--- src/rtl/ex_flow_ctrl_unit_pkg.sv ---
// Shared encodings for the EX-stage control-flow unit: FSM states, op decode
// with call > ret > loop priority, and reset defaults.
package ex_flow_ctrl_unit_pkg;

  localparam int          ADDR_W_DEFAULT  = 8;
  localparam logic [7:0]  SP_INIT_DEFAULT = 8'hFF;

  typedef enum logic [1:0] {
    ST_IDLE     = 2'd0,
    ST_PUSH     = 2'd1,
    ST_POP      = 2'd2,
    ST_REDIRECT = 2'd3
  } state_t;

  // Listed in priority order, highest first after OP_NONE.
  typedef enum logic [1:0] {
    OP_NONE = 2'd0,
    OP_CALL = 2'd1,
    OP_RET  = 2'd2,
    OP_LOOP = 2'd3
  } op_t;

  function automatic op_t decode_op(input logic is_call, input logic is_ret,
                                    input logic is_loop);
    if (is_call)      return OP_CALL;
    else if (is_ret)  return OP_RET;
    else if (is_loop) return OP_LOOP;
    return OP_NONE;
  endfunction

endpackage

--- src/rtl/ex_flow_ctrl_unit_if.sv ---
// Data-memory stack port: the control-flow unit is master, the memory is slave.
interface ex_flow_ctrl_unit_if #(parameter int ADDR_W = 8);

  logic              mem_req;
  logic              mem_we;
  logic [ADDR_W-1:0] mem_addr;
  logic [ADDR_W-1:0] mem_wdata;
  logic              mem_ready;
  logic [ADDR_W-1:0] mem_rdata;

  modport master (
    output mem_req, mem_we, mem_addr, mem_wdata,
    input  mem_ready, mem_rdata
  );

  modport slave (
    input  mem_req, mem_we, mem_addr, mem_wdata,
    output mem_ready, mem_rdata
  );

endinterface

--- src/rtl/ex_flow_ctrl_unit_stack_ptr.sv ---
// Stack pointer register with wrapping inc/dec and a sticky over/underflow flag.
module ex_flow_ctrl_unit_stack_ptr #(
  parameter int                ADDR_W  = 8,
  parameter logic [ADDR_W-1:0] SP_INIT = '1
) (
  input  logic              clk,
  input  logic              rst,
  input  logic              inc,
  input  logic              dec,
  output logic [ADDR_W-1:0] sp,
  output logic              stack_err
);

  localparam logic [ADDR_W-1:0] ONE = ADDR_W'(1);

  always_ff @(posedge clk) begin
    if (rst) begin
      sp        <= SP_INIT;
      stack_err <= 1'b0;
    end else if (inc) begin
      sp <= sp + ONE;
      if (sp == SP_INIT) stack_err <= 1'b1;
    end else if (dec) begin
      sp <= sp - ONE;
      if (sp == '0) stack_err <= 1'b1;
    end
  end

endmodule

--- src/rtl/ex_flow_ctrl_unit.sv ---
// EX-stage control-flow unit: multi-cycle CALL/RET through the memory stack,
// single-cycle LOOP, and the stall/flush/redirect feedback into IF/ID and ID/EX.
//
// state    | meaning
// ---------+---------------------------------------------------------------
// IDLE     | decode; LOOP completes here, CALL/RET stall and move on
// PUSH     | write return address at SP, hold request until mem_ready
// POP      | read return address at SP, hold request until mem_ready
// REDIRECT | load PC with target, flush IF/ID and the held ID/EX op
module ex_flow_ctrl_unit
  import ex_flow_ctrl_unit_pkg::*;
#(
  parameter int                ADDR_W  = ADDR_W_DEFAULT,
  parameter logic [ADDR_W-1:0] SP_INIT = SP_INIT_DEFAULT
) (
  input  logic              clk,
  input  logic              rst,
  input  logic              is_call_in,
  input  logic              is_ret_in,
  input  logic              is_loop_in,
  input  logic [ADDR_W-1:0] pc_in,
  input  logic [ADDR_W-1:0] rdata1_in,
  input  logic [ADDR_W-1:0] rdata2_in,
  input  logic [1:0]        ra_in,
  ex_flow_ctrl_unit_if.master mem,
  output logic              loop_wr_en,
  output logic [1:0]        loop_wr_reg,
  output logic [ADDR_W-1:0] loop_wr_data,
  output logic              stall,
  output logic              flush_ifid,
  output logic              flush_idex,
  output logic              redir_valid,
  output logic [ADDR_W-1:0] redir_addr,
  output logic [ADDR_W-1:0] sp_out,
  output logic              stack_err
);

  localparam logic [ADDR_W-1:0] ONE = ADDR_W'(1);

  state_t            state;
  op_t               op;
  logic [ADDR_W-1:0] ret_q;
  logic [ADDR_W-1:0] tgt_q;
  logic [ADDR_W-1:0] sp;
  logic              sp_inc;
  logic              sp_dec;

  assign op     = decode_op(is_call_in, is_ret_in, is_loop_in);
  assign sp_inc = (state == ST_IDLE) && (op == OP_RET);
  assign sp_dec = (state == ST_PUSH) && mem.mem_ready;
  assign sp_out = sp;

  ex_flow_ctrl_unit_stack_ptr #(
    .ADDR_W  (ADDR_W),
    .SP_INIT (SP_INIT)
  ) u_stack_ptr (
    .clk       (clk),
    .rst       (rst),
    .inc       (sp_inc),
    .dec       (sp_dec),
    .sp        (sp),
    .stack_err (stack_err)
  );

  always_ff @(posedge clk) begin
    if (rst) begin
      state <= ST_IDLE;
      ret_q <= '0;
      tgt_q <= '0;
    end else begin
      case (state)
        ST_IDLE: begin
          if (op == OP_CALL) begin
            ret_q <= pc_in + ONE;
            tgt_q <= rdata2_in;
            state <= ST_PUSH;
          end else if (op == OP_RET) begin
            state <= ST_POP;
          end
        end
        ST_PUSH: if (mem.mem_ready) state <= ST_REDIRECT;
        ST_POP: begin
          if (mem.mem_ready) begin
            tgt_q <= mem.mem_rdata;
            state <= ST_REDIRECT;
          end
        end
        default: state <= ST_IDLE;
      endcase
    end
  end

  // LOOP and the CALL/RET decode-cycle stall depend on the live ID/EX fields.
  always_comb begin
    mem.mem_req   = 1'b0;
    mem.mem_we    = 1'b0;
    mem.mem_addr  = sp;
    mem.mem_wdata = '0;
    loop_wr_en    = 1'b0;
    loop_wr_reg   = 2'd0;
    loop_wr_data  = '0;
    stall         = 1'b0;
    flush_ifid    = 1'b0;
    flush_idex    = 1'b0;
    redir_valid   = 1'b0;
    redir_addr    = '0;
    case (state)
      ST_IDLE: begin
        if (op == OP_CALL || op == OP_RET) begin
          stall = 1'b1;
        end else if (op == OP_LOOP) begin
          loop_wr_en   = 1'b1;
          loop_wr_reg  = ra_in;
          loop_wr_data = rdata1_in - ONE;
          if (rdata1_in != ONE) begin
            redir_valid = 1'b1;
            redir_addr  = rdata2_in;
            flush_ifid  = 1'b1;
            flush_idex  = 1'b1;
          end
        end
      end
      ST_PUSH: begin
        stall         = 1'b1;
        mem.mem_req   = 1'b1;
        mem.mem_we    = 1'b1;
        mem.mem_wdata = ret_q;
      end
      ST_POP: begin
        stall       = 1'b1;
        mem.mem_req = 1'b1;
      end
      default: begin
        redir_valid = 1'b1;
        redir_addr  = tgt_q;
        flush_ifid  = 1'b1;
        flush_idex  = 1'b1;
      end
    endcase
  end

endmodule

--- src/flat_wrapper.sv ---
// flat-port wrapper written by rule: the top's interface ports become plain ports
module ex_flow_ctrl_unit_flat import ex_flow_ctrl_unit_pkg::*;
#(
  parameter int                ADDR_W  = ADDR_W_DEFAULT,
  parameter logic [ADDR_W-1:0] SP_INIT = SP_INIT_DEFAULT
)
  (clk, rst, is_call_in, is_ret_in, is_loop_in, pc_in, rdata1_in, rdata2_in, ra_in, loop_wr_en, loop_wr_reg, loop_wr_data, stall, flush_ifid, flush_idex, redir_valid, redir_addr, sp_out, stack_err, mem_mem_req, mem_mem_we, mem_mem_addr, mem_mem_wdata, mem_mem_ready, mem_mem_rdata);
  ex_flow_ctrl_unit_if #(.ADDR_W(ADDR_W)) mem_i ();
  input  logic clk;
  input  logic rst;
  input  logic is_call_in;
  input  logic is_ret_in;
  input  logic is_loop_in;
  input  logic [ADDR_W-1:0] pc_in;
  input  logic [ADDR_W-1:0] rdata1_in;
  input  logic [ADDR_W-1:0] rdata2_in;
  input  logic [1:0] ra_in;
  output logic loop_wr_en;
  output logic [1:0] loop_wr_reg;
  output logic [ADDR_W-1:0] loop_wr_data;
  output logic stall;
  output logic flush_ifid;
  output logic flush_idex;
  output logic redir_valid;
  output logic [ADDR_W-1:0] redir_addr;
  output logic [ADDR_W-1:0] sp_out;
  output logic stack_err;
  output wire logic [$bits(mem_i.mem_req)-1:0] mem_mem_req;
  output wire logic [$bits(mem_i.mem_we)-1:0] mem_mem_we;
  output wire logic [$bits(mem_i.mem_addr)-1:0] mem_mem_addr;
  output wire logic [$bits(mem_i.mem_wdata)-1:0] mem_mem_wdata;
  input wire logic [$bits(mem_i.mem_ready)-1:0] mem_mem_ready;
  input wire logic [$bits(mem_i.mem_rdata)-1:0] mem_mem_rdata;
  assign mem_mem_req = mem_i.mem_req;
  assign mem_mem_we = mem_i.mem_we;
  assign mem_mem_addr = mem_i.mem_addr;
  assign mem_mem_wdata = mem_i.mem_wdata;
  assign mem_i.mem_ready = mem_mem_ready;
  assign mem_i.mem_rdata = mem_mem_rdata;
  ex_flow_ctrl_unit #(.ADDR_W(ADDR_W), .SP_INIT(SP_INIT)) u_core (.clk(clk), .rst(rst), .is_call_in(is_call_in), .is_ret_in(is_ret_in), .is_loop_in(is_loop_in), .pc_in(pc_in), .rdata1_in(rdata1_in), .rdata2_in(rdata2_in), .ra_in(ra_in), .mem(mem_i), .loop_wr_en(loop_wr_en), .loop_wr_reg(loop_wr_reg), .loop_wr_data(loop_wr_data), .stall(stall), .flush_ifid(flush_ifid), .flush_idex(flush_idex), .redir_valid(redir_valid), .redir_addr(redir_addr), .sp_out(sp_out), .stack_err(stack_err));
endmodule
--- config.mk ---
export PLATFORM = ihp-sg13g2
export DESIGN_NAME = ex_flow_ctrl_unit_flat
export DESIGN_NICKNAME = d
export VERILOG_FILES = /design/src/rtl/ex_flow_ctrl_unit_pkg.sv /design/src/rtl/ex_flow_ctrl_unit_if.sv /design/src/rtl/ex_flow_ctrl_unit_stack_ptr.sv /design/src/rtl/ex_flow_ctrl_unit.sv /design/src/flat_wrapper.sv
export SDC_FILE = /design/constraint.sdc
export NUM_CORES = 1
export LEC_CHECK = 0
export BUFFER_PORTS_ARGS = -buffer_cell sg13g2_buf_1
export CELL_PAD_IN_SITES_DETAIL_PLACEMENT = 0
export CELL_PAD_IN_SITES_GLOBAL_PLACEMENT = 1
export CORE_ASPECT_RATIO = 1.75
export CORE_MARGIN = 20
export CORE_UTILIZATION = 40
export CTS_CLUSTER_DIAMETER = 60
export DETAILED_ROUTE_END_ITERATION = 10
export GPL_TIMING_DRIVEN = 0
export HOLD_SLACK_MARGIN = 0.06
export PLACE_DENSITY = 0.86
export SYNTH_ARGS = -nofsm -noshare
export SYNTH_HDL_FRONTEND = slang
export SYNTH_SLANG_ARGS = --single-unit
--- constraint.sdc ---
create_clock -name clk -period 2.92 [get_ports clk]
set_input_delay 0 -clock clk [delete_from_list [all_inputs] [get_ports clk]]
set_output_delay 0 -clock clk [all_outputs]
set_load 0.005 [all_outputs]
After elaboration in Yosys (flattened, before gate mapping)

Cells that the tools add are included.

Register bits: 27
Logic and storage cells: 76
Bits of input ports: 40

Reductions and logical operators: 13
Eq/ne operators: 12
Muxes and demuxes: 42
Add/subtract/negate cells: 4

Operator list:

| kind                                                                   | number |
|---|---|
| 8-bit 2-to-1 mux                                                       | 11 |
| 8-bit one-hot mux with 2 select lines                                  | 2 |
| 2-bit 2-to-1 mux                                                       | 10 |
| 8-bit by 1-bit adder with 8-bit output (second input constant)         | 2 |
| 1-bit 2-to-1 mux                                                       | 16 |
| 8-bit by 1-bit subtractor with 8-bit output (second input constant)    | 2 |
| 8-bit equality test (second input constant)                            | 1 |
| 8-bit logical NOT                                                      | 1 |
| 8-bit by 1-bit != test with 1-bit output (second input constant)       | 1 |
| 2-bit equality test (second input constant)                            | 3 |
| 2-bit != test (second input constant)                                  | 3 |
| 3-bit AND reduction                                                    | 2 |
| 2-bit nonzero test                                                     | 3 |
| 2-bit by 1-bit equality test with 1-bit output (second input constant) | 2 |
| 1-bit one-hot mux with 2 select lines                                  | 2 |
| 2-bit one-hot mux with 2 select lines                                  | 1 |
| 2-bit AND reduction                                                    | 2 |
| 3-bit != test (second input constant)                                  | 1 |
| 1-bit logical AND                                                      | 2 |
| 2-bit logical NOT                                                      | 1 |
| 2-bit by 1-bit != test with 1-bit output (second input constant)       | 1 |
| 2-bit OR reduction                                                     | 1 |
| 1-bit logical OR                                                       | 1 |

Depth between registers and ports, before layout

Gate-level depths: netlist (run 1).

Depth after elaboration: 8
Gate-level depth with buffers: 7

By module

Synthesis (run 1) repeated with hierarchy kept, for this count alone.

Cell total of the unflattened synthesis: 250
Area, all modules: 3483.6 um^2

By module, submodules not included:

| module                      | sequential area each (um^2) | cells an instance | instances | area each (um^2) |
|---|---|---|---|---|
| ex_flow_ctrl_unit           | 881.8                       | 184               | 1         | 2454.9 |
| ex_flow_ctrl_unit_stack_ptr | 440.9                       | 66                | 1         | 1028.7 |

Least setup slack after synthesis (run 1)

Ideal clock, no wire load.

Path type: flip-flop to flip-flop
Start: register u_core.state[1]
End: register u_core.u_stack_ptr.sp[5]
Library setup time: 0.118 ns
Data arrival time: 0.870 ns
Cell stages (with the launch flop): 6
Path slack: 1.932 ns
Period minus slack after synthesis: 0.988 ns
Path buffers: 1
Data required time: 2.802 ns
Cells stage by stage: dfrbpq_1 buf_16 nand3b_1 nor3_2 a22oi_1 mux2_1

Longest elaborated chain between the ends: 3

RTL lines:

| item                                                                                       | line                                             | RTL |
|---|---|---|
| from (decl)                                                                                | ex_flow_ctrl_unit.sv:40                          | `state_t state;` |
| from (signal assigned)                                                                     | ex_flow_ctrl_unit.sv:67                          | `state <= ST_IDLE;` |
| from (signal assigned)                                                                     | ex_flow_ctrl_unit.sv:76                          | `state <= ST_PUSH;` |
| from (signal assigned)                                                                     | ex_flow_ctrl_unit.sv:78                          | `state <= ST_POP;` |
| 2-bit by 1-bit equality test with 1-bit output / 2-bit logical NOT (equally long branches) | ex_flow_ctrl_unit.sv:50, ex_flow_ctrl_unit.sv:49 |  |
| 1-bit logical AND, on equally long branches                                                | ex_flow_ctrl_unit.sv:50, ex_flow_ctrl_unit.sv:49 |  |
| 2-bit nonzero test (no source line) / 8-bit 2-to-1 mux (equally long branches)             | --                                               |  |
| to (signal assigned)                                                                       | ex_flow_ctrl_unit_stack_ptr.sv:21                | `sp <= sp + ONE;` |
| to (signal assigned)                                                                       | ex_flow_ctrl_unit_stack_ptr.sv:24                | `sp <= sp - ONE;` |
| to (decl)                                                                                  | ex_flow_ctrl_unit_stack_ptr.sv:10                | `output logic [ADDR_W-1:0] sp,` |

Several ways; a longest one is shown, not always the timed one.
A chain may end at the register's enable or synchronous reset.

Final worst setup path (run 1)

Start: register u_core.state[1]
End: register u_core.tgt_q[3]

Longest elaborated chain between the ends: 3

RTL lines:

| item                                                                        | line                    | RTL |
|---|---|---|
| 2-bit equality test / 2-bit logical NOT (equally long branches)             | ex_flow_ctrl_unit.sv:71 | `case (state)` |
| 2-bit != test (no source line) / 2-bit nonzero test (equally long branches) | --                      |  |
| 3-bit AND reduction (no source line)                                        | --                      |  |
| to (signal assigned)                                                        | ex_flow_ctrl_unit.sv:75 | `tgt_q <= rdata2_in;` |
| to (signal assigned)                                                        | ex_flow_ctrl_unit.sv:84 | `tgt_q <= mem.mem_rdata;` |
| to (decl)                                                                   | ex_flow_ctrl_unit.sv:43 | `logic [ADDR_W-1:0] tgt_q;` |

Several ways; a longest one is shown, not always the timed one.

==> results of run 1 <==
report_power, final:
| part | internal [W] | switching [W] | total (W) |
|---|---|---|---|
| sequential | 0.000538 | 0.0000190 | 0.000557 |
| combinational | 0.000108 | 0.000109 | 0.000217 |
| clock | 0.0000646 | 0.0000816 | 0.000146 |
| total | 0.000710 | 0.000210 | 0.000920 |
worst max path at each step:
stage / cells after the start / slack [ns] / start / end
after detailed placement: 11 / 1.42 / u_core.state[1]$_SDFFE_PP0P_ / flush_ifid
final: 9 / 1.16 / u_core.state[1]$_SDFFE_PP0P_ / u_core.tgt_q[3]$_SDFFE_PP0P_
after floorplan: 5 / 1.93 / u_core.state[1]$_SDFFE_PP0P_ / u_core.u_stack_ptr.sp[5]$_SDFFE_PP1P_
after CTS: 8 / 1.18 / u_core.state[1]$_SDFFE_PP0P_ / u_core.tgt_q[3]$_SDFFE_PP0P_
after global routing: 11 / 1.03 / u_core.state[1]$_SDFFE_PP0P_ / flush_ifid
after global placement: 6 / 1.77 / u_core.state[1]$_SDFFE_PP0P_ / u_core.tgt_q[5]$_SDFFE_PP0P_
sequential cells by signal, summed over array words and instances, names as in the netlist:
name and flops:
u_core.tgt_q 8, u_core.ret_q 8, u_core.u_stack_ptr.sp 8, u_core.u_stack_ptr.stack_err 1, u_core.state 2
layer usage:
layer	share of wire, %	vias up	GRT usage (%)
Metal5	0	-	0
Metal4	1.2	0	0
Metal3	40	22	9.168
Metal2	59	896	19.45
Metal1	-	1161	-
cell usage in the layout, fill, tap and decap left out, types with 2 or more instances in the layout:
| cell type | netlist | routed |
|---|---|---|
| a21o_1 | 6 | 6 |
| nand4_1 | 4 | 4 |
| or3_1 | 2 | 2 |
| mux2_1 | 6 | 6 |
| buf_2 | 2 | 2 |
| inv_1 | 14 | 15 |
| nor3_1 | 14 | 14 |
| and3_1 | 2 | 2 |
| xor2_1 | 6 | 6 |
| and4_1 | 6 | 6 |
| dfrbpq_1 | 27 | 27 |
| buf_1 | 19 | 124 |
| nand2b_1 | 3 | 3 |
| o21ai_1 | 18 | 18 |
| xnor2_1 | 6 | 6 |
| nor4_2 | 2 | 2 |
| a221oi_1 | 7 | 7 |
| buf_4 | 1 | 6 |
| nor4_1 | 4 | 4 |
| and2_1 | 13 | 13 |
| nand3_1 | 4 | 4 |
| a22oi_1 | 4 | 4 |
| or2_1 | 5 | 5 |
| nor2b_1 | 5 | 5 |
| dlygate4sd3_1 | 0 | 12 |
| nor2b_2 | 2 | 2 |
| tiehi | 1 | 27 |
| nor2_2 | 2 | 2 |
| nand3b_1 | 2 | 2 |
| a21oi_1 | 11 | 11 |
| nand2_1 | 17 | 17 |
| nor2_1 | 34 | 34 |
cell families after synthesis:
family,after synthesis
AO/OA/AOI/OAI,46
buffers and inverters,38
other,1
XOR/XNOR,12
flip-flops,27
multiplexers,6
AND/OR/NAND/NOR,125
cell type report:
class | count | area [um2] | share of cell area (%)
clock inverter | 1 | 5.443 | 0.1134
clock buffer | 5 | 72.58 | 1.512
buffer | 24 | 239.5 | 4.989
inverter | 14 | 76.20 | 1.587
tie | 27 | 196.0 | 4.082
sequential | 27 | 1323 | 27.55
timing repair buffer | 117 | 958.0 | 19.95
multi-input combinational | 189 | 1931 | 40.21
worst min-delay path, delay by kind of cell:
kind	cells	cell delay (ns)
AO/OA/AOI/OAI	1	0.06
AND/OR/NAND/NOR	2	0.08
buffers and inverters	2	0.09
metrics by stage:
stage,instance area [um2],power [W]
final,4801,0.0009203
after global routing,4801,0.0009708
after CTS,4801,0.0009286
after detailed placement,4527,0.0007707
after global placement,4411,0.0007602
after floorplan,3765,0.0006903
==> results.cfg, run 1 <==
[final_layout]
utilization_pct = 55.87
fin_cells = 404
antennaDiodeCount = 0
fillers = 509
syn_to_final_growth_pct = 34.25
drive_above_1_share_pct = 4.950
nNetsFinal = 445

[power_and_ir_drop]
vdd_drop_max_mv = 1.281
leakage_nw = 258.1
p_per_area_mw_per_mm2 = 191.7

[place]
dp_hpwl_um = 7221
place_ws_ns = 1.418
dp_cells = 386
gp_congestion = 0.5524
port_buffers = 89

[global_routing]
grt-ovfl-total = 0
grt_pass1_vias = 2091
grt_pass1_wl_um = 13820
grt_max_degree = 9
antenna_found_initial = 0
grtUsageTotal_pct = 6.792

[logic_synthesis]
synth.most_common_cell = nor2_1
synth_ff_type = dfrbpq_1
synth.cell_area_mm2 = 0.003576
synth_comb_area_leader = simple AND/OR/NAND/NOR gates
synth_cells = 255
synth_simple_gate_area_share_pct = 32.52
synth_top_area_share_pct = 36.99
yosys_warnings = 1
netlist_top_cells_area = dfrbpq_1 37%, nor2_1 6.9%, o21ai_1 4.6%, buf_1 3.9%, nor3_1 3.6%
synth_compound_area_share_pct = 13.54
synthMuxAreaShare_pct = 3.044
synth-xor-area-share_pct = 4.871
synth_cell_type_count = 37
synthTopCellsByCount = 34 x nor2_1, 27 x dfrbpq_1, 19 x buf_1, 18 x o21ai_1, 17 x nand2_1
postSynthAreaPerCell_um2 = 14.02
ys_seq_area_share_pct = 36.99
synth.largest_area_cell = dfrbpq_1
ys_ff_latch = 27

[hold_path]
hold_path.class = input pin to flip-flop
worstHoldStart = rdata2_in[0]
holdPathEnd = u_core.tgt_q[0]$_SDFFE_PP0P_
hold_depth = 5

[floorplan]
die_y_um = 165.1
core_mm2 = 0.008593
die_w_um = 111.5
rows = 32
start_util_pct = 41.62
taps = 0
io_pins = 90
die-area_mm2 = 0.01840

[detailed_routing]
drc = 0
wl_um = 8780
wl_metal3_um = 3494
routedLengthmetal2_um = 5182
avgViaCountPerCell = 5.146
firstDrtPassIters = 4
wl_metal4_um = 102
ant_nets = 0
post_drt_wl_per_cell_um = 21.73
vias = 2079
drt_iter0_markers = 114

[setup_path]
crit_top_cell = buf_1
rr_endpoint = u_core.tgt_q[3]$_SDFFE_PP0P_
path_cells = buf_16 -> buf_1 -> nor2_2 -> nand2_1 -> buf_1 -> buf_1 -> a221oi_1 -> dlygate4sd3_1 -> nor3_1
crit_path_start_kind = flip-flop
r2r-start = u_core.state[1]$_SDFFE_PP0P_
path_buf_inv = 5
crit_type = flip-flop to flip-flop
r2r_cells = 9
crit_slowest_cell = dlygate4sd3_1
critPathRequiredTime_ns = 3.00
r2r_slack_ns = 1.16
worst-path-max-fanout = 8
critPathArrivalTime_ns = 1.84
cp_slowest_stage_delay_ns = 0.42
cp_top_family = buffers and inverters
cp-end-kind = flip-flop

[clocking]
ctsResizeCount = 0
cts_tree = built
cts_setup_buffers = 0
insertion_delay_ns = 0.19
numCtsBuffers = 5
htreeDepth = 2
hold_buffers = 12
path_clk_slew_ns = 0.05
cts_buffer_depth = 2
clkSinkCount = 27
clockRootBuffer = buf_4

[timing]
final.setup.worst_slack_ns = 1.160
maxSlewHeadroom_pct = 88.70
setup_viol = 0
period_needed_ns = 1.760
fin_crit_sh_pct = 60.29
whs_ns = 0.07083
drv_fanout = 0
worst_pin_slew_ns = 0.2832
drv_slew = 0
fin_skew_ns = 0.001950
hold_viol_final = 0
fmax_mhz = 568.1
rsz0062_at_grt = false
tns_ns = 0

[status]
outcome = finished, final reports clean

[job]
drv_cap = 0
Power figures use the tool's default switching activity.
==> run 2, diff against run 1 <==
CORE_UTILIZATION = 37   (was 40)
PLACE_DENSITY = 0.8   (was 0.86)
clock period = 1.8 ns   (was 2.92 ns; I/O delays follow)
==> run 2 against run 1 <==
  * Clock power is 58% higher
  * Die area increased by 5.6%
  * Count of clock-buffer cells in the layout stayed put
  * Sequential power rose by 62%
  * Setup slack worse by 0.99 ns
  * Routed wire length increased by 1.2%
  * Non-clock buffer count is 3 lower
  * Flip-flop and latch count did not move
  * First-iteration DRC count decreased by 23%
  * Clock skew barely moved
  * Via count is 0.63% lower
  * Critical path type is now flip-flop to output port
==> results.cfg, run 2 (same netlist as run 1, synthesis figures left out) <==
[setup_path]
path_cells = buf_16 -> buf_1 -> nor4_2 -> nand2_2 -> buf_2 -> a21o_1 -> buf_4 -> buf_1 -> nand2b_1 -> buf_1 -> buf_1
crit_top_cell = buf_1
r2r-start = u_core.state[1]$_SDFFE_PP0P_
crit_type = flip-flop to output port
critPathArrivalTime_ns = 1.63
cp_num_cells = 11
r2r_slack_ns = 0.39
crit_slowest_cell = dfrbpq_1
cp-end-kind = output port
crit_path_start = u_core.state[1]$_SDFFE_PP0P_
cp_slowest_stage_delay_ns = 0.21
critPathRequiredTime_ns = 1.80
worst-path-max-fanout = 8
crit_path_start_kind = flip-flop
cp_top_family = buffers and inverters
r2r_cells = 9
path_buf_inv = 7

[job]
drv_cap = 0

[power_and_ir_drop]
leakage_nw = 289.7
p_sw_share_pct = 22.47
seq_power_share_pct = 61.0
total_power_w = 0.001479
power.share.clock_pct = 15.6
p_per_area_mw_per_mm2 = 311.2
p_switching_w = 0.0003325
vdd_drop_max_mv = 2.959
p_comb_share_pct = 23.5
p_int_w = 0.001147

[clocking]
numCtsBuffers = 5
cts_setup_buffers = 0
htreeDepth = 2
clkSinkCount = 27
insertion_delay_ns = 0.19
path_clk_slew_ns = 0.05
cts_buffer_depth = 2
cts_tree = built
clockRootBuffer = buf_4

[final_layout]
fillers = 598
fin_cells = 401
layout_common_cells = 123 x buf_1, 34 x nor2_1, 27 x dfrbpq_1, 27 x tiehi, 18 x o21ai_1
drive_above_1_share_pct = 5.237
layout_commonest_cell = buf_1
nNetsFinal = 442
syn_to_final_growth_pct = 32.93
antennaDiodeCount = 0
top_regs = u_core.ret_q x8, u_core.tgt_q x8, u_core.u_stack_ptr.sp x8

[detailed_routing]
wl_um = 8889
drt_iter0_markers = 88
avgViaCountPerCell = 5.152
firstDrtPassIters = 4
post_drt_wl_per_cell_um = 22.17
ant_nets = 0
vias = 2066
drc = 0

[place]
gp_congestion = 0.4954
dp_cells = 386
dp_hpwl_um = 7388
port_buffers = 89

[floorplan]
die_w_um = 114.3
die_y_um = 170.1
io_pins = 90
start_util_pct = 38.78
die-area_mm2 = 0.01944
taps = 0
rows = 33
core_mm2 = 0.009221

[hold_path]
worstHoldStart = pc_in[4]
hold_path.class = input pin to flip-flop
hold_depth = 3

[global_routing]
antenna_found_initial = 0
grt_pass1_wl_um = 13530
grt_max_degree = 9
grt_pass1_vias = 2050
grt-ovfl-total = 0
grtUsageTotal_pct = 6.363

[timing]
fmax_mhz = 613.1
fin_crit_sh_pct = 90.62
tns_ns = 0
worst_pin_slew_ns = 0.2724
period_needed_ns = 1.631
maxSlewHeadroom_pct = 89.14
drv_slew = 0
fin_skew_ns = 0.002191
setup_viol = 0
rsz0062_at_grt = false
hold_viol_final = 0
drv_fanout = 0

[status]
outcome = finished, final reports clean
## run 2: cell types whose count changed in the layout (fill, tap and decap cells not counted)
cell / previous run / this run
buf_1: 124 / 123
buf_2: 2 / 3
dlygate4sd3_1: 12 / 9
## run 2: metal layers
| metal | routed length [um] | vias to the layer above | track usage [%] |
|---|---|---|---|
| Metal1 | - | 1150 | - |
| Metal2 | 4987 | 875 | 17.80 |
| Metal3 | 3630 | 41 | 8.577 |
| Metal4 | 272 | 0 | 0.09766 |
| Metal5 | 0 | - | 0 |
## run 2: path summary, 6_finish.rpt
kind | endpoint
setup / recovery | redir_valid
hold / removal | u_core.ret_q[4]$_SDFFE_PP0P_
setup reg to reg | u_core.tgt_q[6]$_SDFFE_PP0P_
hold reg to reg | u_core.tgt_q[0]$_SDFFE_PP0P_
## run 2: metrics by stage
stage / utilization (%) / cell area, um2 / hold WS (ns) / setup slack (ns)
floorplan: - / 3765 / 0.02721 / 0.8120
global placement: 47.84 / 4411 / 0.1907 / 0.6553
detailed placement: 49.09 / 4527 / 0.1903 / 0.3119
CTS: 51.53 / 4752 / 0.06157 / 0.08991
global route: 51.55 / 4754 / 0.06968 / 0.01850
finish: 51.55 / 4754 / 0.07080 / 0.1688
## run 2: power groups by stage
stage	Combinational (W)	Clock, W	Sequential [W]
finish	0.000347	0.000230	0.000902
global route	0.000392	0.000263	0.000907
CTS	0.000352	0.000242	0.000903
detailed placement	0.000338	0	0.000914
global placement	0.000319	0	0.000916
floorplan	0.000210	0	0.000910
## run 2: layout make-up
type                    count  area [um2]  share of cell area (%)
inverters                  14       76.20                   1.603
multi-input cells         189        1931                   40.61
repair buffers            114       910.8                   19.16
plain buffers              24       239.5                   5.038
tie cells                  27       196.0                   4.122
flip-flops and latches     27        1323                   27.82
clock buffers               5       72.58                   1.527
clock inverters             1       5.443                  0.1145
## run 2: worst reg2reg max path, stage delays in order (launching register included)
cell and delay, ns:
dfrbpq_1 0.22, buf_16 0.09, buf_1 0.15, nand3b_1 0.12
buf_2 0.09, buf_1 0.15, o21ai_1 0.07, buf_2 0.15
mux2_1 0.18, and2_1 0.07
## run 2: what timing repair did
action / CTS / global route
endpoints found under the setup margin: 0 / 3
hold buffers: 9 / 0
resized for setup: 0 / 1
endpoints found under the hold margin: 9 / 0
==> run 3, diff against run 2 <==
CORE_UTILIZATION = 38   (was 37)
CTS_BUF_LIST = sg13g2_buf_8   (was unset)
HOLD_SLACK_MARGIN = unset   (was 0.06)
PLACE_DENSITY = 0.82   (was 0.8)
clock period = 1.7 ns   (was 1.8 ns; I/O delays follow)
==> run 3 against run 2 <==
  * Combinational power grew 3%
  * Count of clock-buffer cells in the layout did not move
  * Design area is 2.1% lower
  * Worst hold slack improved by 0.018 ns
  * Routed wire length down 0.17%
  * Cell count fell by 2.2%
  * Setup slack worse by 0.036 ns
  * Flip-flop and latch count unchanged
  * Critical path depth did not move
  * Die area is 1.9% lower
  * Via count shrank 0.73%
  * Clock skew increased by 0.0018 ns
==> results.cfg, run 3 (same netlist as run 1, synthesis figures left out) <==
[global_routing]
metal3_usage_pct = 7.839
grt_pass1_wl_um = 13180
grt_max_degree = 9
metal2_usage_pct = 18.66
grtUsagemetal4_pct = 0
antenna_found_initial = 0
grtUsageTotal_pct = 6.314
grt_most_used_layer = Metal2
grt-ovfl-total = 0
grt_pass1_vias = 1979

[setup_path]
crit_path_start_kind = flip-flop
critPathRequiredTime_ns = 1.70
worst-path-max-fanout = 8
r2r_cells = 9
crit_type = flip-flop to output port
cp-end-kind = output port
critPathArrivalTime_ns = 1.57

[timing]
hold_viol_final = 0
rsz0062_at_grt = false
fin_crit_sh_pct = 92.19
worst_pin_slew_ns = 0.2624
maxSlewHeadroom_pct = 89.53
fin_skew_ns = 0.004009
tns_ns = 0
period_needed_ns = 1.567
drv_fanout = 0
setup_viol = 0
final.setup.worst_slack_ns = 0.1327
drv_slew = 0
fmax_mhz = 638.0

[clocking]
insertion_delay_ns = 0.14
hold_buffers = 0
numCtsBuffers = 5
cts_tree = built
clockRootBuffer = buf_8
clkSinkCount = 27
htreeDepth = 2
path_clk_slew_ns = 0.03
cts_setup_buffers = 0
cts_buffer_depth = 2

[hold_path]
hold_depth = 3
hold_path.class = input pin to flip-flop

[final_layout]
antennaDiodeCount = 0
top_regs = u_core.ret_q x8, u_core.tgt_q x8, u_core.u_stack_ptr.sp x8
final_area_mm2 = 0.004652
drive_above_1_share_pct = 5.357
fillers = 591
syn_to_final_growth_pct = 30.09
layout_common_cells = 123 x buf_1, 34 x nor2_1, 27 x dfrbpq_1, 27 x tiehi, 18 x o21ai_1
fin_cells = 392
nNetsFinal = 433
regArea_mm2 = 0.001323
multi_input_area_mm2 = 0.001931
layout_commonest_cell = buf_1

[place]
gp_congestion = 0.4975
port_buffers = 89
dp_hpwl_um = 7389
dp_cells = 386
placed_cell_area_mm2 = 0.004527
place_ws_ns = 0.2263

[power_and_ir_drop]
vdd_drop_max_mv = 3.416
p_per_area_mw_per_mm2 = 362.7
leakage_nw = 290.7

[job]
drv_cap = 0

[status]
outcome = finished, final reports clean

[detailed_routing]
drt_iter0_markers = 94
firstDrtPassIters = 4
wl_um = 8874
vias = 2051
ant_nets = 0
avgViaCountPerCell = 5.232
post_drt_wl_per_cell_um = 22.64
drc = 0

[floorplan]
die_w_um = 113.3
core_mm2 = 0.009101
rows = 33
io_pins = 90
die_y_um = 168.3
start_util_pct = 39.29
taps = 0
die-area_mm2 = 0.01908
-- run 3: cell types whose count changed in the layout (fill, tap and decap cells not counted), sizes merged --
cell,previous run,this run
dlygate4sd3,9,0
-- run 3: path summary, 6_finish.rpt --
| check | startpoint | to | slack, ns |
|---|---|---|---|
| min reg2reg | u_core.u_stack_ptr.stack_err$_SDFFE_PP0P_ | u_core.u_stack_ptr.stack_err$_SDFFE_PP0P_ | 0.31 |
| max reg2reg | u_core.state[1]$_SDFFE_PP0P_ | u_core.tgt_q[6]$_SDFFE_PP0P_ | 0.29 |
| min | mem_mem_rdata[7] | u_core.tgt_q[7]$_SDFFE_PP0P_ | 0.09 |
| max | u_core.state[1]$_SDFFE_PP0P_ | flush_ifid | 0.13 |
-- run 3: critical path, cell delays in order (launching register included) --
cell	delay (ns)
dfrbpq_1	0.20
buf_16	0.09
buf_1	0.13
nor4_2	0.20
nand2_2	0.10
buf_2	0.13
a21o_1	0.12
buf_4	0.07
buf_1	0.14
nand2b_1	0.09
buf_1	0.08
buf_1	0.08
-- run 3: per-stage QoR --
stage               utilization, %  hold slack (ns)  total power (W)
floorplan                        -          0.02721         0.001186
global placement             48.46           0.1899         0.001309
detailed placement           49.74           0.1895         0.001325
CTS                          51.10          0.08346         0.001701
global route                 51.12          0.09505         0.001768
finish                       51.12          0.08916         0.001688
-- run 3: metal layers --
layer	wire length, um	share of wire (%)
Metal2	5402	61
Metal3	3331	38
Metal4	139	1.6
Metal5	0	0
-- run 3: cell type report --
type / count / area share [%]
buffer: 24 / 5.148
clock buffer: 5 / 2.535
clock inverter: 1 / 0.1170
inverter: 14 / 1.638
multi-input combinational: 189 / 41.50
sequential: 27 / 28.43
tie: 27 / 4.212
timing repair buffer: 105 / 16.42
-- run 3: repair_timing --
item                       in CTS  in global routing
setup endpoints to repair       0                  9
hold endpoints to repair        0                  0
gates resized for setup         0                  1
-- run 3: where the power goes --
| part | internal, W | switching, W |
|---|---|---|
| Combinational | 0.000168 | 0.000188 |
| Sequential | 0.000928 | 0.0000318 |
| Clock | 0.000219 | 0.000152 |
